File: config.mk
export PLATFORM = ihp-sg13g2
export DESIGN_NAME = ins_stream
export DESIGN_NICKNAME = d
export VERILOG_FILES = /design/src/rtl/ins_stream_pkg.sv /design/src/rtl/ins_stream_cell.sv /design/src/rtl/ins_stream.sv
export SDC_FILE = /design/constraint.sdc
export NUM_CORES = 1
export LEC_CHECK = 0
export ABC_CLOCK_PERIOD_IN_PS = 2430
export BUFFER_PORTS_ARGS = -buffer_cell sg13g2_buf_2
export CAP_MARGIN = 20
export CORE_MARGIN = 20
export CORE_UTILIZATION = 30
export DETAILED_ROUTE_END_ITERATION = 6
export GPL_TIMING_DRIVEN = 0
export SLEW_MARGIN = 25
export SYNTH_ARGS = -nofsm -noshare
export SYNTH_HDL_FRONTEND = slang
export SYNTH_SLANG_ARGS = --single-unit
File: constraint.sdc
create_clock -name clk -period 2.43 [get_ports clk]
set_input_delay 0.486 -clock clk [delete_from_list [all_inputs] [get_ports clk]]
set_output_delay 0.486 -clock clk [all_outputs]
set_load 0.05 [all_outputs]
File: src/rtl/ins_stream_pkg.sv
// rtl/ins_stream_pkg.sv - shared types and default sizing for the streaming insertion sorter
package ins_stream_pkg;

    localparam int W_DEF     = 32;
    localparam int DEPTH_DEF = 8;
    localparam int CNT_W     = $clog2(DEPTH_DEF + 1);

    typedef enum logic {
        LOAD  = 1'b0,
        DRAIN = 1'b1
    } state_t;

endpackage

File: src/rtl/ins_stream_cell.sv
// rtl/ins_stream_cell.sv - one sorter slot: register plus compare/select against its neighbours
//
// Ports:
//   clk, rst     clock, synchronous active-high reset
//   insert       a new word is being inserted this cycle
//   shift        the array shifts up one slot this cycle (drain pop)
//   occ          this slot currently holds a valid word
//   new_data     the word being inserted
//   upper_data   contents of the slot above (index - 1)
//   upper_disp   the slot above is being displaced by the new word
//   lower_data   contents of the slot below (index + 1)
//   data         this slot's contents
//   disp         the new word displaces this slot's word
//
// Build option INS_STREAM_ASCEND_EN: displacement on strictly-less (ascending order).
module ins_stream_cell
    import ins_stream_pkg::*;
#(
    parameter int W = W_DEF
) (
    input  logic         clk,
    input  logic         rst,
    input  logic         insert,
    input  logic         shift,
    input  logic         occ,
    input  logic [W-1:0] new_data,
    input  logic [W-1:0] upper_data,
    input  logic         upper_disp,
    input  logic [W-1:0] lower_data,
    output logic [W-1:0] data,
    output logic         disp
);

    // Strict comparison keeps equal words in arrival order: a new equal
    // word never displaces, so it lands below the existing ones.
`ifdef INS_STREAM_ASCEND_EN
    assign disp = occ && (new_data < data);
`else
    assign disp = occ && (new_data > data);
`endif

    // On insert, a displaced slot (or the first free slot) takes either the
    // word pushed down from above or, at the insertion point, the new word.
    // Free slots past the insertion point also load but are don't-care.
    always_ff @(posedge clk) begin
        if (rst) begin
            data <= '0;
        end else if (insert && (disp || !occ)) begin
            data <= upper_disp ? upper_data : new_data;
        end else if (shift) begin
            data <= lower_data;
        end
    end

endmodule

File: src/rtl/ins_stream.sv
// rtl/ins_stream.sv - streaming insertion sorter: load a block word-serially, drain it sorted
//
// Ports:
//   clk, rst                     clock, synchronous active-high reset
//   s_valid, s_ready, s_data,
//   s_last                       input word stream (block closes on s_last or when full)
//   m_valid, m_ready, m_data,
//   m_last                       sorted output stream (m_last on the final word)
//
// Build option INS_STREAM_ASCEND_EN: ascending output instead of descending.
module ins_stream
    import ins_stream_pkg::*;
#(
    parameter int W     = W_DEF,
    parameter int DEPTH = DEPTH_DEF
) (
    input  logic         clk,
    input  logic         rst,
    input  logic         s_valid,
    output logic         s_ready,
    input  logic [W-1:0] s_data,
    input  logic         s_last,
    output logic         m_valid,
    input  logic         m_ready,
    output logic [W-1:0] m_data,
    output logic         m_last
);

    localparam int CW = $clog2(DEPTH + 1);

    state_t        state, state_d;
    logic [CW-1:0] count, count_d;

    logic          accept;
    logic          pop;

    logic [W-1:0]  slot [DEPTH];
    logic          disp [DEPTH];

    // s_ready is only high in LOAD and m_valid only in DRAIN, so each
    // handshake already implies its state.
    assign accept = s_valid && s_ready;
    assign pop    = m_valid && m_ready;
    assign m_data = slot[0];

    always_comb begin
        state_d = state;
        count_d = count;
        case (state)
            LOAD: begin
                if (accept) begin
                    count_d = count + CW'(1);
                    if (s_last || (count == CW'(DEPTH - 1))) begin
                        state_d = DRAIN;
                    end
                end
            end
            DRAIN: begin
                if (pop) begin
                    count_d = count - CW'(1);
                    if (count == CW'(1)) begin
                        state_d = LOAD;
                    end
                end
            end
            default: state_d = LOAD;
        endcase
    end

    // Handshake outputs are registered from the next-state values so they
    // line up with the state they describe.
    always_ff @(posedge clk) begin
        if (rst) begin
            state   <= LOAD;
            count   <= '0;
            s_ready <= 1'b0;
            m_valid <= 1'b0;
            m_last  <= 1'b0;
        end else begin
            state   <= state_d;
            count   <= count_d;
            s_ready <= (state_d == LOAD);
            m_valid <= (state_d == DRAIN);
            m_last  <= (state_d == DRAIN) && (count_d == CW'(1));
        end
    end

    for (genvar i = 0; i < DEPTH; i++) begin : g_cell
        logic [W-1:0] up_data;
        logic         up_disp;
        logic [W-1:0] lo_data;

        if (i == 0) begin : g_top
            assign up_data = '0;
            assign up_disp = 1'b0;
        end else begin : g_mid
            assign up_data = slot[i-1];
            assign up_disp = disp[i-1];
        end

        if (i == DEPTH - 1) begin : g_bot
            assign lo_data = '0;
        end else begin : g_low
            assign lo_data = slot[i+1];
        end

        ins_stream_cell #(
            .W (W)
        ) u_cell (
            .clk        (clk),
            .rst        (rst),
            .insert     (accept),
            .shift      (pop),
            .occ        (count > CW'(i)),
            .new_data   (s_data),
            .upper_data (up_data),
            .upper_disp (up_disp),
            .lower_data (lo_data),
            .data       (slot[i]),
            .disp       (disp[i])
        );
    end

endmodule

== Yosys cells after proc, flatten, opt, wreduce, memory -nomap -nowiden ==
Index checks and enable logic that the tools add are counted.

* Memory bits (read-only): 0
* Memory bits (writable): 0
* Output and inout bits: 35
* Logic and storage cells: 110
* Input bits: 37
* Flip-flop bits (word level): 263
* Memories kept: 0
* Bits in latches: 0

* Bitwise gates (word level): 2
* Order comparisons: 16
* Add/sub/neg operators: 2
* Multiply operators: 0
* Reductions and logical operators: 44
* Mux-type cells: 31
* Eq/ne operators: 3
* Shift operators: 0
* Divide/modulo/power cells: 0

{| class="wikitable"
|+ Operators by type and width
! kind !! number
|-
| two-way mux 32 bit || 23
|-
| > comparator 32 bit || 8
|-
| logical AND 1 bit || 19
|-
| > comparator 4 x 3 -> 1 bit (second input constant) || 4
|-
| nonzero test 2 bit || 8
|-
| logical OR 1 bit || 9
|-
| == test 4 x 1 -> 1 bit (second input constant) || 2
|-
| > comparator 4 x 1 -> 1 bit (second input constant) || 2
|-
| > comparator 4 x 2 -> 1 bit (second input constant) || 2
|-
| logical NOT 1 bit || 8
|-
| two-way mux 4 bit || 2
|-
| case mux 4 bit (2 select lines) || 1
|-
| adder 4 x 1 -> 4 bit (second input constant) || 1
|-
| == test 4 x 3 -> 1 bit (second input constant) || 1
|-
| two-way mux 1 bit || 4
|-
| subtractor 4 x 1 -> 4 bit (second input constant) || 1
|-
| inverter 1 bit || 2
|-
| case mux 1 bit (2 select lines) || 1
|}

== Depth between registers and ports, before layout ==
Gate-level depths: netlist (run 1).

* Depth in word-level cells: 6
* Mapped depth: 16
* Gate-level depth less buffers: 10

== Modules after synthesis ==
A second synthesis (run 1) with hierarchy kept.

* Cells, all modules: 3,214
* Area total of the unflattened synthesis: 48,794.3 um^2

{| class="wikitable"
|+ By module, submodules not included
! module !! sequential area each (um^2) !! area each (um^2) !! instances !! cells an instance
|-
| ins_stream_cell || 1,567.6 || 5,991.1 || 8 || 394
|-
| ins_stream || 342.9 || 865.4 || 1 || 62
|}

== Worst setup path before layout (run 1) ==
OpenSTA, ideal clock, no wires.

* Kind: input-to-reg
* Start point: input port s_data[11]
* End point: register g_cell[0].u_cell.data[10]
* Setup time: 0.138 ns
* Stages: 14
* Path buffers: 4
* Data required time: 2.292 ns
* Slack: 0.299 ns
* Arrival: 1.993 ns
* Cells stage by stage: buf_8 nand2b_2 nand4_1 nor4_2 nand4_1 or4_1 a21o_1 a21oi_2 or2_1 buf_8 nand2_2 buf_8 buf_16 a221oi_1

* Cells in the longest elaborated chain, start to end: 5
* Elaborated cells between the ends (all ways): 6
* Classes of those cells: order compare: 1; mux: 1; reduce/logical: 4

{| class="wikitable"
|+ RTL lines
! item !! RTL line !! text
|-
| start, declared || ins_stream.sv:21 || <nowiki>input logic [W-1:0] s_data,</nowiki>
|-
| > comparator 32 bit (*) || ins_stream_cell.sv:39 || <nowiki>assign disp = occ && (new_data > data);</nowiki>
|-
| logical AND 1 bit (*) || ins_stream_cell.sv:39 ||
|-
| logical OR 1 bit (*) || ins_stream_cell.sv:48 || <nowiki>end else if (insert && (disp || !occ)) begin</nowiki>
|-
| logical AND 1 bit (*) || ins_stream_cell.sv:48 ||
|-
| two-way mux 32 bit or nonzero test 2 bit (tied branches) || n/a ||
|-
| end signal, assigned || ins_stream_cell.sv:49 || <nowiki>data <= upper_disp ? upper_data : new_data;</nowiki>
|-
| end signal, assigned || ins_stream_cell.sv:51 || <nowiki>data <= lower_data;</nowiki>
|-
| end, declared || ins_stream_cell.sv:30 || <nowiki>output logic [W-1:0] data,</nowiki>
|}

Mark *: on every way between the ends. The rest lies on a longest branch, timed or not.
A chain may end at the register's enable or synchronous reset.

== Worst setup path in the final report (run 1) ==
* Start point: input port s_data[2]
* End point: register g_cell[4].u_cell.data[10]

* Cells in the longest elaborated chain, start to end: 5
* Elaborated cells between the ends (all ways): 9
* Classes of those cells: order compare: 2; mux: 2; reduce/logical: 5

{| class="wikitable"
|+ RTL lines
! item !! RTL line
|-
| > comparator 32 bit || ins_stream_cell.sv:39
|-
| logical AND 1 bit || ins_stream_cell.sv:39
|-
| logical OR 1 bit || ins_stream_cell.sv:48
|-
| logical AND 1 bit || ins_stream_cell.sv:48
|-
| two-way mux 32 bit or nonzero test 2 bit (tied branches) || n/a
|-
| end signal, assigned || ins_stream_cell.sv:49
|-
| end signal, assigned || ins_stream_cell.sv:51
|-
| end, declared || ins_stream_cell.sv:30
|}

Several ways; a longest one is shown, not always the timed one.

==> results.sh, run 1 <==
export IMPL_post_route_drc_count=0
export IMPL_yosys_top_cells_area="dfrbpq_1, mux2_1, nand2b_1, o21ai_1, a21oi_1"
export IMPL_clock_sinks=263
export IMPL_wl_per_cell_um=42.6
export IMPL_maxCapViolations=0
export IMPL_clock_path_buffers=3
export IMPL_power_mw=14.7
export IMPL_grtUsagemetal3=0.193
export IMPL_setup_violations_final=74
export IMPL_ys_ff_latch=263
export IMPL_tap_cells=0
export IMPL_crit_type="in -> reg"
export IMPL_worstSetupStartpointType="input pin"
export IMPL_via_per_inst=6.91
export IMPL_cts_tree="built"
export IMPL_cellPowerDensity_nw_per_um2=270
export IMPL_cts_root_buffer="buf_16"
export IMPL_routed_wl_mm=163
export IMPL_cts_buffers=42
export IMPL_grt_pass1_wl_mm=218
export IMPL_synthesis_area_sq_um=43100
export IMPL_dr_pass1_iters=5
export IMPL_hold_path_class="reg -> reg"
export IMPL_gr_total_overflow=0
export IMPL_violations="negative setup slack"
export IMPL_drv_fanout=0
export IMPL_path_max_fanout=8
export IMPL_final_util=0.385
export IMPL_die_y_um=419
export IMPL_gp_routability_congestion=0.561
export IMPL_io_pins=72
export IMPL_clk_pin_slew_ns=0.02
export IMPL_rsz0062_at_grt="true"
export IMPL_hold_viol=0
export IMPL_grt_usage=0.115
export IMPL_period_needed_ns=2.53
export IMPL_status="finished with violations"
export IMPL_grt_max_degree=9
export IMPL_row_count=99
export IMPL_leakagePower_nw=5830
export IMPL_nets=3852
export IMPL_portBuffers=41
export IMPL_yosys_warnings=1
export IMPL_clk_latency_ns=0.29
export IMPL_fin_cells=3821
export IMPL_busiest_layer="Metal2"
export IMPL_dr_first_iter_drc_count=2601
export IMPL_layout_drive_gt1_share=0.175
export IMPL_dieArea_sq_um=175000
export IMPL_worst_slack_ns=-0.0999
export IMPL_synth_top_cell_area_share=0.299
export IMPL_diodes=0
export IMPL_final_cell_mix="buf_1, nand2b_1, o21ai_1"
export IMPL_area_delta_synth_final_pct=26.7
export IMPL_post_dp_hpwl_mm=130
export IMPL_rrSetupSlack_ns=-0.05
export IMPL_endpoint_kind="flip-flop"
export IMPL_synthCells=3126
export IMPL_critPathArrivalTime_ns=2.68
export IMPL_core_sq_um=142000
export IMPL_ant_nets=0
export IMPL_fill_cells=8941
export IMPL_syn_area_per_cell_sq_um=13.8
export IMPL_register_area_sq_um=12900
export IMPL_layout_commonest_cell="buf_1"
export IMPL_gr_usage_metal2=0.249
export IMPL_grt_pass1_vias=24033
export IMPL_multi_input_area_sq_um=24900
export IMPL_worstMarginPinSlew_ns=0.503
export IMPL_antenna_found_initial=2
export IMPL_die_w_um=419
export IMPL_final_period_utilization=1.04
export IMPL_dp_cells=3655
export IMPL_vias=26395
export IMPL_post_synth_top_area_cell="dfrbpq_1"
export IMPL_finalMaxSlewViolations=0
export IMPL_cp_data_required_time_ns=2.58
export IMPL_vdd_drop_max_v=0.00922
export IMPL_cts_htree_levels=3
export IMPL_cts_hold_buf=0
export IMPL_start_util=0.304
export IMPL_metal4_usage=0.0215
export IMPL_relSlewSlack=0.799
export IMPL_fmax_mhz=395
export IMPL_seq_area_frac_synth=0.299
export IMPL_ys_types=39
export IMPL_skew_ns=0.00920
[worst paths after layout]
path | start | end | cells past startpoint
min reg2reg | g_cell[7].u_cell.data[9] | g_cell[7].u_cell.data[9] | 2
max reg2reg | state | g_cell[0].u_cell.data[8] | 10
max | s_data[2] | g_cell[4].u_cell.data[10] | 17
min | g_cell[7].u_cell.data[9] | g_cell[7].u_cell.data[9] | 2
[what timing repair did]
action                                  in CTS  in global routing
endpoints found under the hold margin        0                  0
pin swaps                                   59                146
endpoints found under the setup margin     256                240
resized for setup                          291                318
setup buffers                               57                 70
cloned                                       0                  0
[sequential cells by signal, summed over array words and instances, names as in the netlist]
name and cells:
state 1, s_ready 1, g_cell.u_cell.data 256, count 4, m_last 1
[Yosys cell counts, drive strengths merged]
library cell / count
and3: 6
nand3b: 39
or2: 7
nand2b: 301
inv: 131
a221oi: 119
xnor2: 73
nor4: 41
nand2: 232
a21oi: 265
o21ai: 294
or4: 6
and2: 49
dfrbpq: 263
a22oi: 18
or3: 2
nor2b: 163
nand3: 52
nand4: 39
nor3: 40
and4: 13
mux2: 270
tiehi: 1
buf: 459
nor2: 181
a21o: 13
xor2: 49
[power breakdown]
part	switching, mW	internal (mW)	total [mW]
registers	0.104	6.28	6.39
logic	2.07	1.74	3.81
clock network	1.60	2.93	4.54
total	3.77	11.0	14.7
[metrics by stage]
step	setup TNS, ns	area (sq um)	setup slack, ns	hold slack [ns]
final	-2.98	54600	-0.0999	0.335
after global routing	-4.73	54600	-0.116	0.347
after CTS	-0.240	51200	-0.0565	0.327
after detailed placement	-281.98	47000	-1.50	0.320
after global placement	-109.52	45300	-0.671	0.308
after floorplan	0	45000	0.299	0.292
[logic make-up after synthesis]
| logic type | after synthesis | synth area share |
|---|---|---|
| other | 1 | 0.000168 |
| AO/OA/AOI/OAI | 709 | 0.166 |
| buffers and inverters | 590 | 0.136 |
| multiplexers | 270 | 0.114 |
| AND/OR/NAND/NOR | 1171 | 0.243 |
| flip-flops | 263 | 0.299 |
| XOR/XNOR | 122 | 0.0411 |
[metal layers]
| metal | wire, um | vias up |
|---|---|---|
| Metal5 | 1560 | - |
| Metal3 | 73900 | 2015 |
| Metal4 | 20600 | 123 |
| Metal1 | - | 11849 |
| Metal2 | 66800 | 12408 |
[critical path: stages]
cell	delay [ns]
buf_2	0.07
buf_4	0.12
buf_2	0.11
buf_8	0.09
buf_4	0.11
buf_8	0.10
xor2_1	0.06
nor3_1	0.11
nand4_1	0.43
nor3_2	0.16
buf_1	0.12
o21ai_1	0.11
a21o_1	0.16
buf_8	0.11
buf_8	0.09
buf_4	0.12
o21ai_1	0.11
[final cells by class]
type | count | share of cell area
Clock buffer | 49 | 0.0407
Buffer | 451 | 0.108
Timing Repair Buffer | 391 | 0.110
Sequential cell | 263 | 0.236
Clock inverter | 1 | 0.0000997
Tie cell | 263 | 0.0350
Inverter | 131 | 0.0134
Multi-Input combinational cell | 2272 | 0.457
No activity file was read; power rests on OpenSTA's default activity.
==> inputs of run 2 (changes only) <==
--- a/config.mk
+++ b/config.mk
@@ -15,4 +15,5 @@
 export SLEW_MARGIN = 25
 export SYNTH_ARGS = -nofsm -noshare
 export SYNTH_HDL_FRONTEND = slang
+export SYNTH_HIERARCHICAL = 1
 export SYNTH_SLANG_ARGS = --single-unit
==> results.sh, run 2 <==
export IMPL_status="finished with violations"
export IMPL_violations="negative setup slack"
export IMPL_clk_pin_slew_ns=0.03
export IMPL_rrSetupSlack_ns=0.23
export IMPL_nets=4108
export IMPL_core_sq_um=160000
export IMPL_cts_buffers=42
export IMPL_final_util=0.366
export IMPL_power_mw=14.8
export IMPL_die_y_um=443
export IMPL_clock_path_buffers=3
export IMPL_tap_cells=0
export IMPL_gr_total_overflow=0
export IMPL_crit_end="g_cell[4].u_cell/data[28]"
export IMPL_gr_usage_metal2=0.204
export IMPL_critPathArrivalTime_ns=2.62
export IMPL_cp_startpoint="s_data[26]"
export IMPL_worstMarginPinSlew_ns=0.403
export IMPL_hold_path_class="reg -> reg"
export IMPL_vias=26338
export IMPL_syn_area_per_cell_sq_um=15.2
export IMPL_portBuffers=71
export IMPL_grt_usage=0.0855
export IMPL_row_count=105
export IMPL_fill_cells=10303
export IMPL_cts_htree_levels=3
export IMPL_area_delta_synth_final_pct=20.1
export IMPL_metal4_usage=0.00164
export IMPL_post_route_drc_count=0
export IMPL_setup_violations_final=13
export IMPL_leakagePower_nw=6690
export IMPL_layout_commonest_cell="nand2b_1"
export IMPL_antenna_found_initial=0
export IMPL_layout_drive_gt1_share=0.200
export IMPL_clk_latency_ns=0.29
export IMPL_start_util=0.305
export IMPL_hold_viol=0
export IMPL_r2r_end="g_cell[1].u_cell/data[22]"
export IMPL_cts_hold_buf=0
export IMPL_cts_tree="built"
export IMPL_skew_ns=0.00589
export IMPL_cts_root_buffer="buf_16"
export IMPL_routed_wl_mm=133
export IMPL_grt_pass1_vias=26329
export IMPL_period_needed_ns=2.47
export IMPL_ant_nets=0
export IMPL_grtUsagemetal3=0.142
export IMPL_final_cell_mix="nand2b_1, nor2b_1, o21ai_1"
export IMPL_pre_cts_slack_ns=-1.03
export IMPL_final_period_utilization=1.02
export IMPL_cellPowerDensity_nw_per_um2=252
export IMPL_dr_first_iter_drc_count=1746
export IMPL_endpoint_kind="flip-flop"
export IMPL_dr_pass1_iters=5
export IMPL_path_max_fanout=8
export IMPL_cp_data_required_time_ns=2.59
export IMPL_top_register="g_cell.u_cell/data"
export IMPL_hold_slack_ns=0.417
export IMPL_post_dp_hpwl_mm=110
export IMPL_synthesis_area_sq_um=48700
export IMPL_worst_slack_ns=-0.0388
export IMPL_largest_reg_flops=256
export IMPL_clock_sinks=263
export IMPL_vdd_drop_max_v=0.00556
export IMPL_yosys_warnings=11
export IMPL_die_w_um=443
export IMPL_worstSetupStartpointType="input pin"
export IMPL_fmax_mhz=405
export IMPL_largestRegisters="g_cell.u_cell/data: 256 flops, count: 4 flops"
export IMPL_maxCapViolations=0
export IMPL_grt_pass1_wl_mm=195
export IMPL_via_per_inst=6.46
export IMPL_gp_routability_congestion=0.459
export IMPL_io_pins=72
export IMPL_wl_per_cell_um=32.7
export IMPL_finalMaxSlewViolations=0
export IMPL_relSlewSlack=0.839
export IMPL_dieArea_sq_um=196000
export IMPL_r2r_cells=12
export IMPL_drv_fanout=0
export IMPL_synthCells=3209
export IMPL_busiest_layer="Metal2"
export IMPL_rr_startpoint="count[3]"
export IMPL_grt_max_degree=11
export IMPL_crit_type="in -> reg"
## run 2: metrics by stage
stage	setup TNS [ns]	cell area, sq um	cells
3_5_place_dp	-228.98	54600	3994
2_1_floorplan	0	51000	3527
6_report	-0.170	58600	4078
5_1_grt	-0.989	58500	4077
3_3_place_gp	-112.10	51700	3598
4_1_cts	0	57400	4046
## run 2: layout make-up
type                            instances  area, sq um  share of cell area
Antenna cell                            1         5.44           0.0000930
Buffer                                257         6240               0.107
Clock buffer                           49         2220              0.0380
Clock inverter                          1         5.44           0.0000930
Inverter                              104          566             0.00967
Multi-Input combinational cell       2575        29100               0.497
Sequential cell                       263        12900               0.220
Tie cell                              328         2380              0.0407
Timing Repair Buffer                  500         5130              0.0875
## run 2: routing by layer
| metal | share of wire | routed length (um) | vias to the layer above |
|---|---|---|---|
| Metal1 | - | - | 13282 |
| Metal2 | 0.51 | 67600 | 12287 |
| Metal3 | 0.45 | 60500 | 765 |
| Metal4 | 0.037 | 4940 | 4 |
| Metal5 | 0.0010 | 139 | - |
## run 2: repair_timing
action	4_1_cts	5_1_grt
gates resized for setup	181	165
setup endpoints to repair	256	247
setup buffers	27	36
pin swaps	25	66
## run 2: worst min path at each step
stage	startpoint	endpoint	slack (ns)	cells after the start
floorplan	count[3]	m_last	0.35	2
global placement	count[0]	count[0]	0.39	3
detailed placement	state	m_last	0.41	2
CTS	g_cell[7].u_cell/data[14]	g_cell[6].u_cell/data[14]	0.42	2
global route	g_cell[1].u_cell/data[14]	g_cell[0].u_cell/data[14]	0.45	2
finish	state	m_last	0.42	2
## run 2: worst max-delay path, cell delays in order
cell	delay (ns)
buf_2	0.14
buf_1	0.15
nor2b_1	0.12
nor4_2	0.18
and4_2	0.22
nand4_1	0.13
buf_4	0.12
or4_2	0.22
nand2_1	0.05
a21oi_1	0.04
buf_2	0.11
buf_4	0.11
buf_1	0.09
buf_2	0.13
o21ai_1	0.12
and3_1	0.16
nor3_2	0.04
## run 2: report_power, final
group / switching [mW] / internal (mW) / total [mW]
Combinational: 1.82 / 1.77 / 3.59
Clock: 1.55 / 2.93 / 4.49
Sequential: 0.351 / 6.34 / 6.69
